### config.mk
export PLATFORM = asap7
export DESIGN_NAME = reg4_load_ctrl
export DESIGN_NICKNAME = d
export VERILOG_FILES = /design/src/rtl/reg4_load_ctrl.sv
export SDC_FILE = /design/constraint.sdc
export NUM_CORES = 1
export LEC_CHECK = 0
export BUFFER_PORTS_ARGS = -buffer_cell BUFx2_ASAP7_75t_R
export CAP_MARGIN = 40
export CORE_MARGIN = 1
export CORE_UTILIZATION = 35
export CORNER = WC
export DETAILED_ROUTE_END_ITERATION = 8
export PLACE_DENSITY = 0.51
export SYNTH_ARGS = -nofsm -noshare
export SYNTH_HDL_FRONTEND = slang
export SYNTH_SLANG_ARGS = --single-unit
### constraint.sdc
# times in ps, capacitances in fF
create_clock -name clk -period 780 [get_ports clk]
set_clock_uncertainty 10 [all_clocks]
set_input_delay 78 -clock clk [delete_from_list [all_inputs] [get_ports clk]]
set_output_delay 78 -clock clk [all_outputs]
set_load 2 [all_outputs]
### src/rtl/reg4_load_ctrl.sv
// -----------------------------------------------------------------------------
// reg4_load_ctrl
//
// Purpose:
//   Sequences loading of a 4-bit register bank from a single data switch and a
//   push key. Both board inputs are synchronized through two flops. The key is
//   debounced, and each debounced rising edge is one accepted press. A press in
//   IDLE either broadcasts the data bit into all four bits (mode=0), or starts a
//   sequential fill that writes one bit per press (mode=1). A fill that sees no
//   press for TIMEOUT cycles is aborted and flags a sticky error.
//
// Build option:
//   REG4_SHIFT_EN - when defined, sequential fill shifts the data bit in from
//                   the LSB (q <= {q[2:0], d}, we=1111) instead of writing the
//                   addressed bit. Completion, idx and timeout are unchanged.
//
// Parameters:
//   DEB_CYCLES - consecutive differing samples needed to flip the debounced key
//   TIMEOUT    - idle cycles tolerated in FILL before the fill aborts
//
// Ports:
//   clk      in   system clock, all logic on posedge
//   rst      in   synchronous active-high reset
//   key_raw  in   asynchronous bouncy push key (active high)
//   d_raw    in   asynchronous data switch
//   mode     in   0 = broadcast, 1 = sequential fill (sampled on accepted press)
//   q        out  register contents
//   we       out  per-bit write strobe, coincident with the q update
//   idx      out  next bit position to fill
//   busy     out  high while filling
//   done     out  one-cycle pulse when a load completes
//   err      out  sticky fill-timeout flag
//   key_led  out  debounced key level
// -----------------------------------------------------------------------------
module reg4_load_ctrl #(
    parameter int DEB_CYCLES = 4,
    parameter int TIMEOUT    = 1000
) (
    input  logic       clk,
    input  logic       rst,
    input  logic       key_raw,
    input  logic       d_raw,
    input  logic       mode,
    output logic [3:0] q,
    output logic [3:0] we,
    output logic [1:0] idx,
    output logic       busy,
    output logic       done,
    output logic       err,
    output logic       key_led
);

    localparam int DW = (DEB_CYCLES > 1) ? $clog2(DEB_CYCLES) : 1;
    localparam int TW = (TIMEOUT > 1) ? $clog2(TIMEOUT) : 1;
    localparam logic [DW-1:0] DEB_MAX = DW'(DEB_CYCLES - 1);
    localparam logic [TW-1:0] TMO_MAX = TW'(TIMEOUT - 1);

    typedef enum logic [1:0] {
        S_IDLE = 2'd0,
        S_FILL = 2'd1,
        S_DONE = 2'd2
    } state_t;

    logic          r_key_s1;
    logic          r_key_s2;
    logic          r_d_s1;
    logic          r_d_s2;
    logic [DW-1:0] r_deb_cnt;
    logic          r_deb;
    logic          r_deb_d;
    logic [TW-1:0] r_tcnt;
    state_t        r_state;
    logic [3:0]    r_q;
    logic [3:0]    r_we;
    logic [1:0]    r_idx;
    logic          r_busy;
    logic          r_done;
    logic          r_err;
    logic          w_press;

    // One accepted press per debounced rising edge; holding does not repeat.
    assign w_press = r_deb & ~r_deb_d;

    assign q       = r_q;
    assign we      = r_we;
    assign idx     = r_idx;
    assign busy    = r_busy;
    assign done    = r_done;
    assign err     = r_err;
    assign key_led = r_deb;

    // Two-flop synchronizers for the asynchronous key and data inputs.
    always_ff @(posedge clk) begin
        if (rst) begin
            r_key_s1 <= 1'b0;
            r_key_s2 <= 1'b0;
            r_d_s1   <= 1'b0;
            r_d_s2   <= 1'b0;
        end else begin
            r_key_s1 <= key_raw;
            r_key_s2 <= r_key_s1;
            r_d_s1   <= d_raw;
            r_d_s2   <= r_d_s1;
        end
    end

    // Debouncer: the level flips only after DEB_CYCLES consecutive differing
    // samples; any matching sample restarts the count. Both edges alike.
    always_ff @(posedge clk) begin
        if (rst) begin
            r_deb_cnt <= {DW{1'b0}};
            r_deb     <= 1'b0;
            r_deb_d   <= 1'b0;
        end else begin
            r_deb_d <= r_deb;
            if (r_key_s2 != r_deb) begin
                if (r_deb_cnt == DEB_MAX) begin
                    r_deb     <= r_key_s2;
                    r_deb_cnt <= {DW{1'b0}};
                end else begin
                    r_deb_cnt <= r_deb_cnt + DW'(1);
                end
            end else begin
                r_deb_cnt <= {DW{1'b0}};
            end
        end
    end

    // Load sequencer with registered register bank, strobes and status.
    always_ff @(posedge clk) begin
        if (rst) begin
            r_state <= S_IDLE;
            r_q     <= 4'b0000;
            r_we    <= 4'b0000;
            r_idx   <= 2'd0;
            r_busy  <= 1'b0;
            r_done  <= 1'b0;
            r_err   <= 1'b0;
            r_tcnt  <= {TW{1'b0}};
        end else begin
            // Strobes are single-cycle unless re-asserted below.
            r_we   <= 4'b0000;
            r_done <= 1'b0;
            case (r_state)
                S_IDLE: begin
                    if (w_press) begin
                        r_err <= 1'b0;
                        if (mode == 1'b0) begin
                            r_q    <= {4{r_d_s2}};
                            r_we   <= 4'b1111;
                            r_done <= 1'b1;
                        end else begin
`ifdef REG4_SHIFT_EN
                            r_q  <= {r_q[2:0], r_d_s2};
                            r_we <= 4'b1111;
`else
                            r_q[0] <= r_d_s2;
                            r_we   <= 4'b0001;
`endif
                            r_idx   <= 2'd1;
                            r_tcnt  <= {TW{1'b0}};
                            r_busy  <= 1'b1;
                            r_state <= S_FILL;
                        end
                    end else begin
                        r_state <= S_IDLE;
                    end
                end
                S_FILL: begin
                    if (w_press) begin
`ifdef REG4_SHIFT_EN
                        r_q  <= {r_q[2:0], r_d_s2};
                        r_we <= 4'b1111;
`else
                        r_q[r_idx] <= r_d_s2;
                        r_we       <= 4'b0001 << r_idx;
`endif
                        r_tcnt <= {TW{1'b0}};
                        if (r_idx == 2'd3) begin
                            // Last bit written: done is high for the single
                            // cycle the sequencer spends in DONE.
                            r_idx   <= 2'd0;
                            r_busy  <= 1'b0;
                            r_done  <= 1'b1;
                            r_state <= S_DONE;
                        end else begin
                            r_idx <= r_idx + 2'd1;
                        end
                    end else if (r_tcnt == TMO_MAX) begin
                        // Abort: keep the bits already written.
                        r_err   <= 1'b1;
                        r_idx   <= 2'd0;
                        r_busy  <= 1'b0;
                        r_tcnt  <= {TW{1'b0}};
                        r_state <= S_IDLE;
                    end else begin
                        r_tcnt <= r_tcnt + TW'(1);
                    end
                end
                S_DONE: begin
                    // Any press landing here is intentionally dropped.
                    r_state <= S_IDLE;
                end
                default: begin
                    r_state <= S_IDLE;
                    r_idx   <= 2'd0;
                    r_busy  <= 1'b0;
                end
            endcase
        end
    end

endmodule
### asap7_excerpts/config.mk
# From asap7/config.mk (excerpt)
# The design's config.mk overrides what is set with ?=.
export DONT_USE_CELLS          = *x1p*_ASAP7* *xp*_ASAP7*
export DONT_USE_CELLS          += SDF* ICG*
export IO_PLACER_H             ?= M4
export IO_PLACER_V             ?= M5
export MIN_ROUTING_LAYER       ?= M2
export MIN_CLK_ROUTING_LAYER   ?= M4
export MAX_ROUTING_LAYER       ?= M7
### asap7_excerpts/tech.lef
# From asap7/lef/asap7_tech_1x_201209.lef (excerpt)
LAYER M2
  TYPE ROUTING ;
  DIRECTION HORIZONTAL ;
  WIDTH 0.018 ;
  PITCH 0.045 0.036 ;
END M2
LAYER M3
  TYPE ROUTING ;
  DIRECTION VERTICAL ;
  PITCH 0.036 ;
  WIDTH 0.018 ;
END M3
LAYER M4
  TYPE ROUTING ;
  DIRECTION HORIZONTAL ;
  PITCH 0.048 ;
  WIDTH 0.024 ;
END M4
LAYER M5
  TYPE ROUTING ;
  DIRECTION VERTICAL ;
  PITCH 0.048 ;
  WIDTH 0.024 ;
END M5
LAYER M6
  TYPE ROUTING ;
  DIRECTION HORIZONTAL ;
  PITCH 0.064 ;
  WIDTH 0.032 ;
END M6
LAYER M7
  TYPE ROUTING ;
  DIRECTION VERTICAL ;
  PITCH 0.064 ;
  WIDTH 0.032 ;
  TYPE ROUTING ;
  DIRECTION VERTICAL ;
END M7
# From asap7/lef/asap7sc7p5t_28_R_1x_220121a.lef (excerpt)
SITE asap7sc7p5t
  CLASS CORE ;
  SIZE 0.054 BY 0.270 ;
END asap7sc7p5t
### asap7_excerpts/setRC.tcl
# From asap7/setRC.tcl (excerpt)
# kohm/um and fF/um, for estimates until the routed wires are extracted.
set_layer_rc -layer M2 -resistance 4.62311E-02 -capacitance 1.84542E-01
set_layer_rc -layer M3 -resistance 3.63251E-02 -capacitance 1.53955E-01
set_layer_rc -layer M4 -resistance 2.03083E-02 -capacitance 1.89434E-01
set_layer_rc -layer M5 -resistance 1.93005E-02 -capacitance 1.71593E-01
set_layer_rc -layer M6 -resistance 1.18619E-02 -capacitance 1.76146E-01
set_layer_rc -layer M7 -resistance 1.25311E-02 -capacitance 1.47030E-01
set_wire_rc -signal -resistance 3.23151E-02 -capacitance 1.73323E-01
set_wire_rc -clock -resistance 5.13971E-02 -capacitance 1.44549E-01
### asap7_excerpts/cells.lib
/* An excerpt, not the whole library; the values are those that the flow read. It holds, for a
   selection of cell families, the type with the most total area after synthesis. Some cells of the
   worst setup path after layout are included. Delay tables are given for some arcs of that path,
   cut to the rows and columns near its slews and loads. All files have the units and conditions of
   the first. Everything else is left out. */
/* asap7/lib/NLDM/asap7sc7p5t_AO_RVT_SS_nldm_211120.lib.gz */
library (asap7sc7p5t_AO_RVT_SS_nldm_211120) {
  delay_model : table_lookup;
  capacitive_load_unit (1,ff);
  leakage_power_unit : "1pW";
  time_unit : "1ps";
  voltage_unit : "1V";
  nom_temperature : 100;
  nom_voltage : 0.63;
  operating_conditions (PVT_0P63V_100C) {
    process : 1;
    temperature : 100;
    voltage : 0.63;
  }
  lu_table_template (delay_template_7x7_x1) {
    variable_1 : input_net_transition;
    variable_2 : total_output_net_capacitance;
  }
  cell (AO21x1_ASAP7_75t_R) {
    area : 0.08748;
    pin (Y) {
      direction : output;
      function : "(A1 * A2) + (B)";
      timing () {
        related_pin : "A2";
        timing_sense : positive_unate;
        timing_type : combinational;
        cell_rise (delay_template_7x7_x1) {
          index_1 ("40, 80");
          index_2 ("2.88, 5.76, 11.52");
          values ( \
            "49.6817, 68.3356, 105.252", \
            "57.4692, 76.366, 113.337" \
          );
        }
      }
    }
    pin (A1) {
      direction : input;
      capacitance : 0.514506;
    }
    pin (A2) {
      direction : input;
      capacitance : 0.528252;
    }
    pin (B) {
      direction : input;
      capacitance : 0.529141;
    }
  }
}
/* asap7/lib/NLDM/asap7sc7p5t_OA_RVT_SS_nldm_211120.lib.gz */
library (asap7sc7p5t_OA_RVT_SS_nldm_211120) {
  cell (OA211x2_ASAP7_75t_R) {
    area : 0.11664;
    leakage_power () {
      value : 2244.72;
    }
    pin (Y) {
      direction : output;
      function : "(A1 * B * C) + (A2 * B * C)";
    }
    pin (A1) {
      direction : input;
      capacitance : 0.452518;
    }
    pin (A2) {
      direction : input;
      capacitance : 0.481403;
    }
    pin (B) {
      direction : input;
      capacitance : 0.364942;
    }
    pin (C) {
      direction : input;
      capacitance : 0.375156;
    }
  }
}
/* asap7/lib/NLDM/asap7sc7p5t_SEQ_RVT_SS_nldm_220123.lib */
library (asap7sc7p5t_SEQ_RVT_SS_nldm_220123) {
  lu_table_template (delay_template_7x7) {
    variable_1 : input_net_transition;
    variable_2 : total_output_net_capacitance;
  }
  cell (DFFHQNx1_ASAP7_75t_R) {
    area : 0.2916;
    leakage_power () {
      value : 3148.24;
    }
    pin (QN) {
      direction : output;
      function : "IQN";
      timing () {
        related_pin : "CLK";
        timing_sense : non_unate;
        timing_type : rising_edge;
        cell_fall (delay_template_7x7) {
          index_1 ("20, 40, 80");
          index_2 ("1.44, 2.88, 5.76");
          values ( \
            "82.6789, 95.7604, 114.813", \
            "89.5065, 102.591, 121.647", \
            "100.137, 113.216, 132.27" \
          );
        }
      }
    }
    pin (CLK) {
      direction : input;
      capacitance : 0.446638;
    }
    pin (D) {
      direction : input;
      capacitance : 0.524726;
    }
    ff (IQN,IQNN) {
      clocked_on : "CLK";
      next_state : "!D";
    }
  }
}
/* asap7/lib/NLDM/asap7sc7p5t_SIMPLE_RVT_SS_nldm_211120.lib.gz */
library (asap7sc7p5t_SIMPLE_RVT_SS_nldm_211120) {
  lu_table_template (delay_template_7x7_x1) {
    variable_1 : input_net_transition;
    variable_2 : total_output_net_capacitance;
  }
  cell (NAND2x1_ASAP7_75t_R) {
    area : 0.08748;
    pin (Y) {
      direction : output;
      function : "(!A) + (!B)";
      timing () {
        related_pin : "A";
        timing_sense : negative_unate;
        timing_type : combinational;
        cell_rise (delay_template_7x7_x1) {
          index_1 ("40, 80, 160");
          index_2 ("2.88, 5.76, 11.52");
          values ( \
            "42.1174, 60.3528, 97.3364", \
            "56.3233, 75.6876, 112.783", \
            "76.6312, 102.907, 143.096" \
          );
        }
      }
    }
    pin (A) {
      direction : input;
      capacitance : 0.924899;
    }
    pin (B) {
      direction : input;
      capacitance : 0.924444;
    }
  }
  cell (NOR2x1_ASAP7_75t_R) {
    area : 0.08748;
    leakage_power () {
      value : 1352.53;
    }
    pin (Y) {
      direction : output;
      function : "(!A * !B)";
      timing () {
        related_pin : "A";
        timing_sense : negative_unate;
        timing_type : combinational;
        cell_fall (delay_template_7x7_x1) {
          index_1 ("40, 80, 160");
          index_2 ("0.72, 1.44");
          values ( \
            "23.6587, 28.3449", \
            "32.5823, 38.8807", \
            "45.3184, 54.0087" \
          );
        }
      }
    }
    pin (A) {
      direction : input;
      capacitance : 0.940205;
    }
    pin (B) {
      direction : input;
      capacitance : 0.955654;
    }
  }
  cell (OR3x1_ASAP7_75t_R) {
    area : 0.08748;
    pin (Y) {
      direction : output;
      function : "(A) + (B) + (C)";
      timing () {
        related_pin : "A";
        timing_sense : positive_unate;
        timing_type : combinational;
        cell_fall (delay_template_7x7_x1) {
          index_1 ("40, 80");
          index_2 ("2.88, 5.76, 11.52");
          values ( \
            "63.2867, 78.7947, 107.433", \
            "73.3708, 89.0467, 117.685" \
          );
        }
      }
    }
    pin (A) {
      direction : input;
      capacitance : 0.549179;
    }
    pin (B) {
      direction : input;
      capacitance : 0.510903;
    }
    pin (C) {
      direction : input;
      capacitance : 0.511424;
    }
  }
  cell (OR5x1_ASAP7_75t_R) {
    area : 0.11664;
    pin (Y) {
      direction : output;
      function : "(A) + (B) + (C) + (D) + (E)";
      timing () {
        related_pin : "D";
        timing_sense : positive_unate;
        timing_type : combinational;
        cell_fall (delay_template_7x7_x1) {
          index_1 ("40, 80, 160");
          index_2 ("2.88, 5.76");
          values ( \
            "94.1743, 112.245", \
            "99.8168, 117.873", \
            "108.16, 126.682" \
          );
        }
      }
    }
    pin (A) {
      direction : input;
      capacitance : 0.483058;
    }
    pin (B) {
      direction : input;
      capacitance : 0.434739;
    }
    pin (C) {
      direction : input;
      capacitance : 0.433194;
    }
    pin (D) {
      direction : input;
      capacitance : 0.434474;
    }
    pin (E) {
      direction : input;
      capacitance : 0.47167;
    }
  }
}
Word level (Yosys, flattened, before mapping)
Index checks and enable logic that the tools add are counted.
{"block": "op_classes", "magnitude_cmp": 2, "addsub": 3, "n_bitwise": 4, "eq_ne": 15, "mux": 41, "n_reduce_logical": 12, "shifts": 1}
{"operator": "2-to-1 mux 10 bit", "count": 4}
{"operator": "2-to-1 mux 4 bit", "count": 5}
{"operator": "one-hot mux 10 bit (2 select lines)", "count": 1}
{"operator": "2-to-1 mux 2 bit", "count": 8}
{"operator": "one-hot mux 4 bit (2 select lines)", "count": 2}
{"operator": "2-to-1 mux 1 bit", "count": 13}
{"operator": "inequality test 2 bit (second input constant)", "count": 6}
{"operator": "AND reduction 4 bit", "count": 3}
{"operator": "adder 10 x 1 -> 10 bit (second input constant)", "count": 1}
{"operator": "== test 10 bit (second input constant)", "count": 1}
{"operator": "inequality test 3 bit (second input constant)", "count": 3}
{"operator": "AND reduction 3 bit", "count": 3}
{"operator": "== test 2 bit (second input constant)", "count": 3}
{"operator": "one-hot mux 2 bit (3 select lines)", "count": 1}
{"operator": "AND reduction 5 bit", "count": 1}
{"operator": "adder 2 x 1 -> 2 bit (second input constant)", "count": 2}
{"operator": "bitwise mux 4 bit", "count": 1}
{"operator": "one-hot mux 1 bit (2 select lines)", "count": 2}
{"operator": "one-hot mux 2 bit (2 select lines)", "count": 1}
{"operator": "left shift 1 x 2 -> 4 bit (first input constant)", "count": 1}
{"operator": "less-than comparator 2 x 3 -> 1 bit (second input constant)", "count": 1}
{"operator": "2-to-1 mux 3 bit", "count": 1}
{"operator": "inverter 1 bit", "count": 3}
{"operator": "one-hot mux 1 bit (3 select lines)", "count": 1}
{"operator": "10 further kinds", "count": 10}
{"block": "word_totals", "regBits": 33, "inputBits": 5, "wordCells": 94, "out_inout_bits": 14}

Logic depth before layout (Yosys ltp)
{"block": "logic_depth", "word_depth": 7, "ltp_mapped": 8, "mapped_depth_nobuf": 5}

Worst setup path after synthesis
OpenSTA, ideal clock, no wires.
{"block": "synth_timing", "kind": "register to register", "startpoint": "register r_tcnt[0]", "endpoint": "register r_tcnt[8]", "t_required_ps": 762.1, "setup_ps": 7.9, "path_stages_with_launch": 7, "path_buffers": 1, "synth_period_minus_slack_ps": 443.9, "setup_slack_ps": 336.1, "t_arrival_ps": 426.0, "cell_sequence": "DFFHQNx1 > OR3x1 > OR5x1 > AND2x4 > OA21x2 > OA211x2 > BUFx6f"}
{"block": "synth_between", "elab_chain_len": 4, "elab_cells_between_ends": 5, "cone_classes": "add/sub (1); eq/ne (1); mux (3)"}
{"item": "from (decl)", "line": "71", "rtl": "logic [TW-1:0] r_tcnt;"}
{"item": "from (signal assigned)", "line": "139", "rtl": "r_tcnt <= {TW{1'b0}};"}
{"item": "from (signal assigned)", "line": "161", "rtl": "r_tcnt <= {TW{1'b0}};"}
{"item": "from (signal assigned)", "line": "178", "rtl": "r_tcnt <= {TW{1'b0}};"}
{"item": "adder 10 x 1 -> 10 bit / == test 10 bit (equally long branches)", "line": "197, 189"}
{"item": "2-to-1 mux 10 bit *", "line": "189", "rtl": "end else if (r_tcnt == TMO_MAX) begin"}
{"item": "2-to-1 mux 10 bit *", "line": "170", "rtl": "if (w_press) begin"}
{"item": "one-hot mux 10 bit (2 select lines) *", "line": "144", "rtl": "case (r_state)"}
Every way passes the cells marked *; elsewhere a longest branch is shown, timed or not.
A chain may end at the register's enable or synchronous reset.

Worst setup path after layout
{"block": "layout_timing", "startpoint": "register r_tcnt[0]", "endpoint": "register r_tcnt[5]"}
Same word-level chain as after synthesis.

Cells and area after synthesis, for the excerpt's cell types
{"lib_cell": "DFFHQNx1", "count": 33, "total_area_um2": 9.623}
{"lib_cell": "NOR2x1", "count": 18, "total_area_um2": 1.575}
{"lib_cell": "OA211x2", "count": 11, "total_area_um2": 1.283}
{"lib_cell": "AO21x1", "count": 6, "total_area_um2": 0.525}
{"lib_cell": "NAND2x1", "count": 6, "total_area_um2": 0.525}
{"lib_cell": "OR3x1", "count": 6, "total_area_um2": 0.525}
{"lib_cell": "OR5x1", "count": 2, "total_area_um2": 0.233}
{"lib_cell": "types not in the excerpt (19)", "count": 104, "total_area_um2": 9.112}
{"lib_cell": "total", "count": 186, "total_area_um2": 23.401}

Cell delays on the worst setup path of the routed design
With extracted wires. A load is pins plus wire; the timer also models wire resistance, so a delay can differ from the table's value at that load.
{"block": "layout_path_start", "kind": "register to register", "launch_clock_arrival_ps": 75.4}
{"lib_cell": "DFFHQNx1", "arc": "CLK->QN", "edges": "rise->fall", "wire_delay_in_ps": 0.0, "input_transition_ps": 46.8, "fanout": 6, "load_cap_fF": 4.56, "arc_delay_ps": 115.3}
{"lib_cell": "OR3x1", "arc": "A->Y", "edges": "fall->fall", "wire_delay_in_ps": 0.3, "input_transition_ps": 74.0, "fanout": 5, "load_cap_fF": 3.98, "arc_delay_ps": 77.7}
{"lib_cell": "OR5x1", "arc": "D->Y", "edges": "fall->fall", "wire_delay_in_ps": 0.4, "input_transition_ps": 53.6, "fanout": 5, "load_cap_fF": 4.25, "arc_delay_ps": 104.3}
{"lib_cell": "NAND2x1", "arc": "A->Y", "edges": "fall->rise", "wire_delay_in_ps": 0.7, "input_transition_ps": 65.5, "fanout": 4, "load_cap_fF": 3.89, "arc_delay_ps": 57.7}
{"lib_cell": "AO21x1", "arc": "A2->Y", "edges": "rise->rise", "wire_delay_in_ps": 0.1, "input_transition_ps": 74.3, "fanout": 3, "load_cap_fF": 3.29, "arc_delay_ps": 58.9}
{"lib_cell": "NOR2x1", "arc": "A->Y", "edges": "rise->fall", "wire_delay_in_ps": 0.4, "input_transition_ps": 55.3, "fanout": 1, "load_cap_fF": 0.64, "arc_delay_ps": 26.5}
{"block": "layout_path_end", "t_arrival_ps": 517.7, "t_required_ps": 841.9, "setup_slack_ps": 324.2}

==> qor.json <==
{
  "critical_path": {
    "critical_path.slowest_cell": "DFFHQNx1_ASAP7_75t_R",
    "timing.critical_path.arrival_ps": 518,
    "timing.critical_path.buf_inv": 0,
    "max_stage_delay_ps": 115,
    "path_max_fanout": 6,
    "cp_data_required_time_ps": 842,
    "worst_path_dominant_cell_family": "simple AND/OR/NAND/NOR gates",
    "timing_worst_setup_path_type": "reg -> reg",
    "crit_path_end_kind": "register",
    "cp-start-kind": "register",
    "timing.critical_path.cells": "OR3x1, OR5x1, NAND2x1, AO21x1, NOR2x1"
  },
  "floorplan": {
    "initial_utilization_pct": 36.9,
    "placement_rows": 29,
    "dieArea_sq_um": 104,
    "top_level_ports": 19,
    "die_h_um": 10.2,
    "coreArea_sq_um": 63.4,
    "dieWidth_um": 10.2
  },
  "timing": {
    "setup_viol": 0,
    "final_min_period_over_clock_period_pct": 58.4,
    "setup_repair_after_global_routing_missed_its_margin": "no",
    "slew_headroom_pct": 56.1,
    "min_period_ps": 456,
    "slew_of_the_pin_with_the_lowest_slew_margin_ps": 141,
    "setup_tns_after_final_layout_ps": 0,
    "slew_viol_final": 0,
    "timing_hold_violations_final": 0,
    "highest_achievable_clock_rate_mhz": 2190
  },
  "routing": {
    "final_antenna_net_count": 0,
    "routed_wl_um": 375,
    "drcViolationCount": 0,
    "drt_pre_antenna_iters": 2,
    "routed_wire_length_per_instance_um": 1.49,
    "num_vias": 1457,
    "post_drt_via_cell_ratio": 5.80,
    "dr.first_iter.drc_count": 49
  },
  "synth": {
    "mappedNetlistNets": 191,
    "synthesis.area_per_instance_sq_um": 0.126,
    "ys_seq_area_share_pct": 41.1,
    "ys.warnings.count": 1,
    "ys_seq_elements": 33,
    "netlist-cell-type-count": 26,
    "synthesis.instances": 186,
    "synth_area_sq_um": 23.4
  },
  "final_layout": {
    "drive_above_1_share_pct": 34.2,
    "mostFrequentLayoutCells": "33 x DFFHQNx1_ASAP7_75t_R, 26 x INVx1_ASAP7_75t_R, 25 x BUFx2_ASAP7_75t_R",
    "layout.nets": 198,
    "final_common_cell": "DFFHQNx1_ASAP7_75t_R",
    "design_area_sq_um": 25.5,
    "postLayoutCoreUtil_pct": 40.3,
    "insertedDiodeCount": 0,
    "area_growth_pct": 9.16
  },
  "place": {
    "detailedPlacementHpwl_um": 280,
    "globalplace.congestion": 0.501,
    "portBuffers": 18,
    "total_cell_area_at_the_placement_stage_sq_um": 25.0
  },
  "clock_network": {
    "cts_setup_buffers": 0,
    "post_cts_resized": 0,
    "clk_pin_slew_worst_paths_ps": 47,
    "clk_path_buf_depth": 2,
    "cts_hold_buf": 0,
    "cts_tree": "built",
    "worst_skew_pair.late_latency_ps": 75,
    "number_of_sinks_handled_by_clock_tree_synthesis": 33,
    "cts-buffers-inserted": 5,
    "clock_tree.htree_level_count": 2,
    "clockRootBuffer": "BUFx2_ASAP7_75t_R"
  },
  "global_route": {
    "grt_use_total_pct": 4.85,
    "grt_first_pass_wirelength_um": 621,
    "grt_max_degree": 25,
    "grt_overflow_total": 0,
    "first_global_vias": 1436
  },
  "power_and_ir_drop": {
    "vdd.ir_drop.worst_uv": 581,
    "clock_power_share_pct": 32.7,
    "pwr-share-comb_pct": 3.5,
    "leakagePower_nw": 336,
    "switch_share_pct": 22.1,
    "sw_pwr_mw": 0.0137,
    "share_seq_of_total_power_pct": 63.8,
    "p_per_area_nw_per_um2": 2430,
    "internal_power_mw": 0.0481
  },
  "worst_hold_path": {
    "min_path_type": "in -> reg"
  },
  "job": {
    "maxCapViolations": 0
  },
  "status": {
    "status": "finished, final reports clean"
  }
}
[registers in the layout, summed over array words and instances, names as in the netlist, 2 cells and up]
register   cells
idx            2
q              4
r_deb_cnt      2
r_state        2
r_tcnt        10
we             4
[layout make-up]
type	instances	area, sq um
clock buffers	7	0.554
fillers	338	37.9
inverters	26	1.14
multi-input cells	108	11.2
flip-flops and latches	33	9.62
well taps	58	1.69
repair buffers	19	1.39
[cells by family after synthesis]
kind of cell | count (synthesis) | share of synthesized area (%)
flip-flops | 33 | 41.1
AO/OA/AOI/OAI | 40 | 19.6
AND/OR/NAND/NOR | 62 | 24.0
XOR/XNOR | 6 | 4.11
buffers and inverters | 45 | 11.2
[cell usage after synthesis]
cell type             number  area share [%]
DFFHQNx1_ASAP7_75t_R      33              41
INVx1_ASAP7_75t_R         26             4.9
NOR2x1_ASAP7_75t_R        18             6.7
BUFx2_ASAP7_75t_R         16             5.0
AND3x1_ASAP7_75t_R        11             4.1
OA211x2_ASAP7_75t_R       11             5.5
AND2x2_ASAP7_75t_R        10             3.7
OA21x2_ASAP7_75t_R         7             3.1
AO21x1_ASAP7_75t_R         6             2.2
NAND2x1_ASAP7_75t_R        6             2.2
OR3x1_ASAP7_75t_R          6             2.2
OR4x1_ASAP7_75t_R          5             2.2
AO32x1_ASAP7_75t_R         4             2.0
OAI21x1_ASAP7_75t_R        4             2.0
AOI21x1_ASAP7_75t_R        3             1.5
OR2x2_ASAP7_75t_R          3             1.1
XNOR2x2_ASAP7_75t_R        3             2.1
XOR2x2_ASAP7_75t_R         3             2.1
AO22x1_ASAP7_75t_R         2             1.1
BUFx3_ASAP7_75t_R          2            0.75
OR5x1_ASAP7_75t_R          2             1.0
AND2x4_ASAP7_75t_R         1            0.62
AO221x1_ASAP7_75t_R        1            0.62
BUFx6f_ASAP7_75t_R         1            0.62
OA22x2_ASAP7_75t_R         1            0.62
OA31x2_ASAP7_75t_R         1            0.93
[layer usage]
metal | wire (um) | track usage (%) | vias to the layer above
M1 | - | - | 623
M2 | 164 | 10.5 | 779
M3 | 175 | 9.10 | 43
M4 | 28 | 2.38 | 12
M5 | 7 | 1.76 | 0
M6 | 0 | 0 | 0
M7 | 0 | 0 | -
[worst reg2reg max path, stage delays in order, from the launching register on]
cell and delay, ps:
DFFHQNx1_ASAP7_75t_R 115, OR3x1_ASAP7_75t_R 78, OR5x1_ASAP7_75t_R 105, NAND2x1_ASAP7_75t_R 58, AO21x1_ASAP7_75t_R 59, NOR2x1_ASAP7_75t_R 27
[power groups by stage]
stage / Sequential (mW) / Clock [mW] / Combinational (mW)
6_report: 0.0396 / 0.0203 / 0.00218
5_1_grt: 0.0396 / 0.0220 / 0.00233
4_1_cts: 0.0396 / 0.0208 / 0.00222
3_5_place_dp: 0.0413 / 0 / 0.00221
3_3_place_gp: 0.0413 / 0 / 0.00220
2_1_floorplan: 0.0413 / 0 / 0.00181
[per-stage QoR]
| step | setup slack, ps | hold WS (ps) | total power [mW] | std cells |
|---|---|---|---|---|
| final | 324 | 15.3 | 0.0621 | 251 |
| after global routing | 311 | 8.68 | 0.0639 | 251 |
| after CTS | 325 | 12.4 | 0.0627 | 251 |
| after detailed placement | 334 | 62.7 | 0.0435 | 244 |
| after global placement | 337 | 62.3 | 0.0435 | 244 |
| after floorplan | 336 | 61.7 | 0.0431 | 186 |
[path summary, 6_finish.rpt]
path                            startpoint        end  slack [ps]  cells past startpoint
worst max register to register   r_tcnt[0]  r_tcnt[5]         324                      5
worst min-delay path                 d_raw     r_d_s1          15                      2
worst max-delay path             r_tcnt[0]  r_tcnt[5]         324                      5
worst min register to register    r_key_s1   r_key_s2          62                      1
No activity file was read; power rests on OpenSTA's default activity.
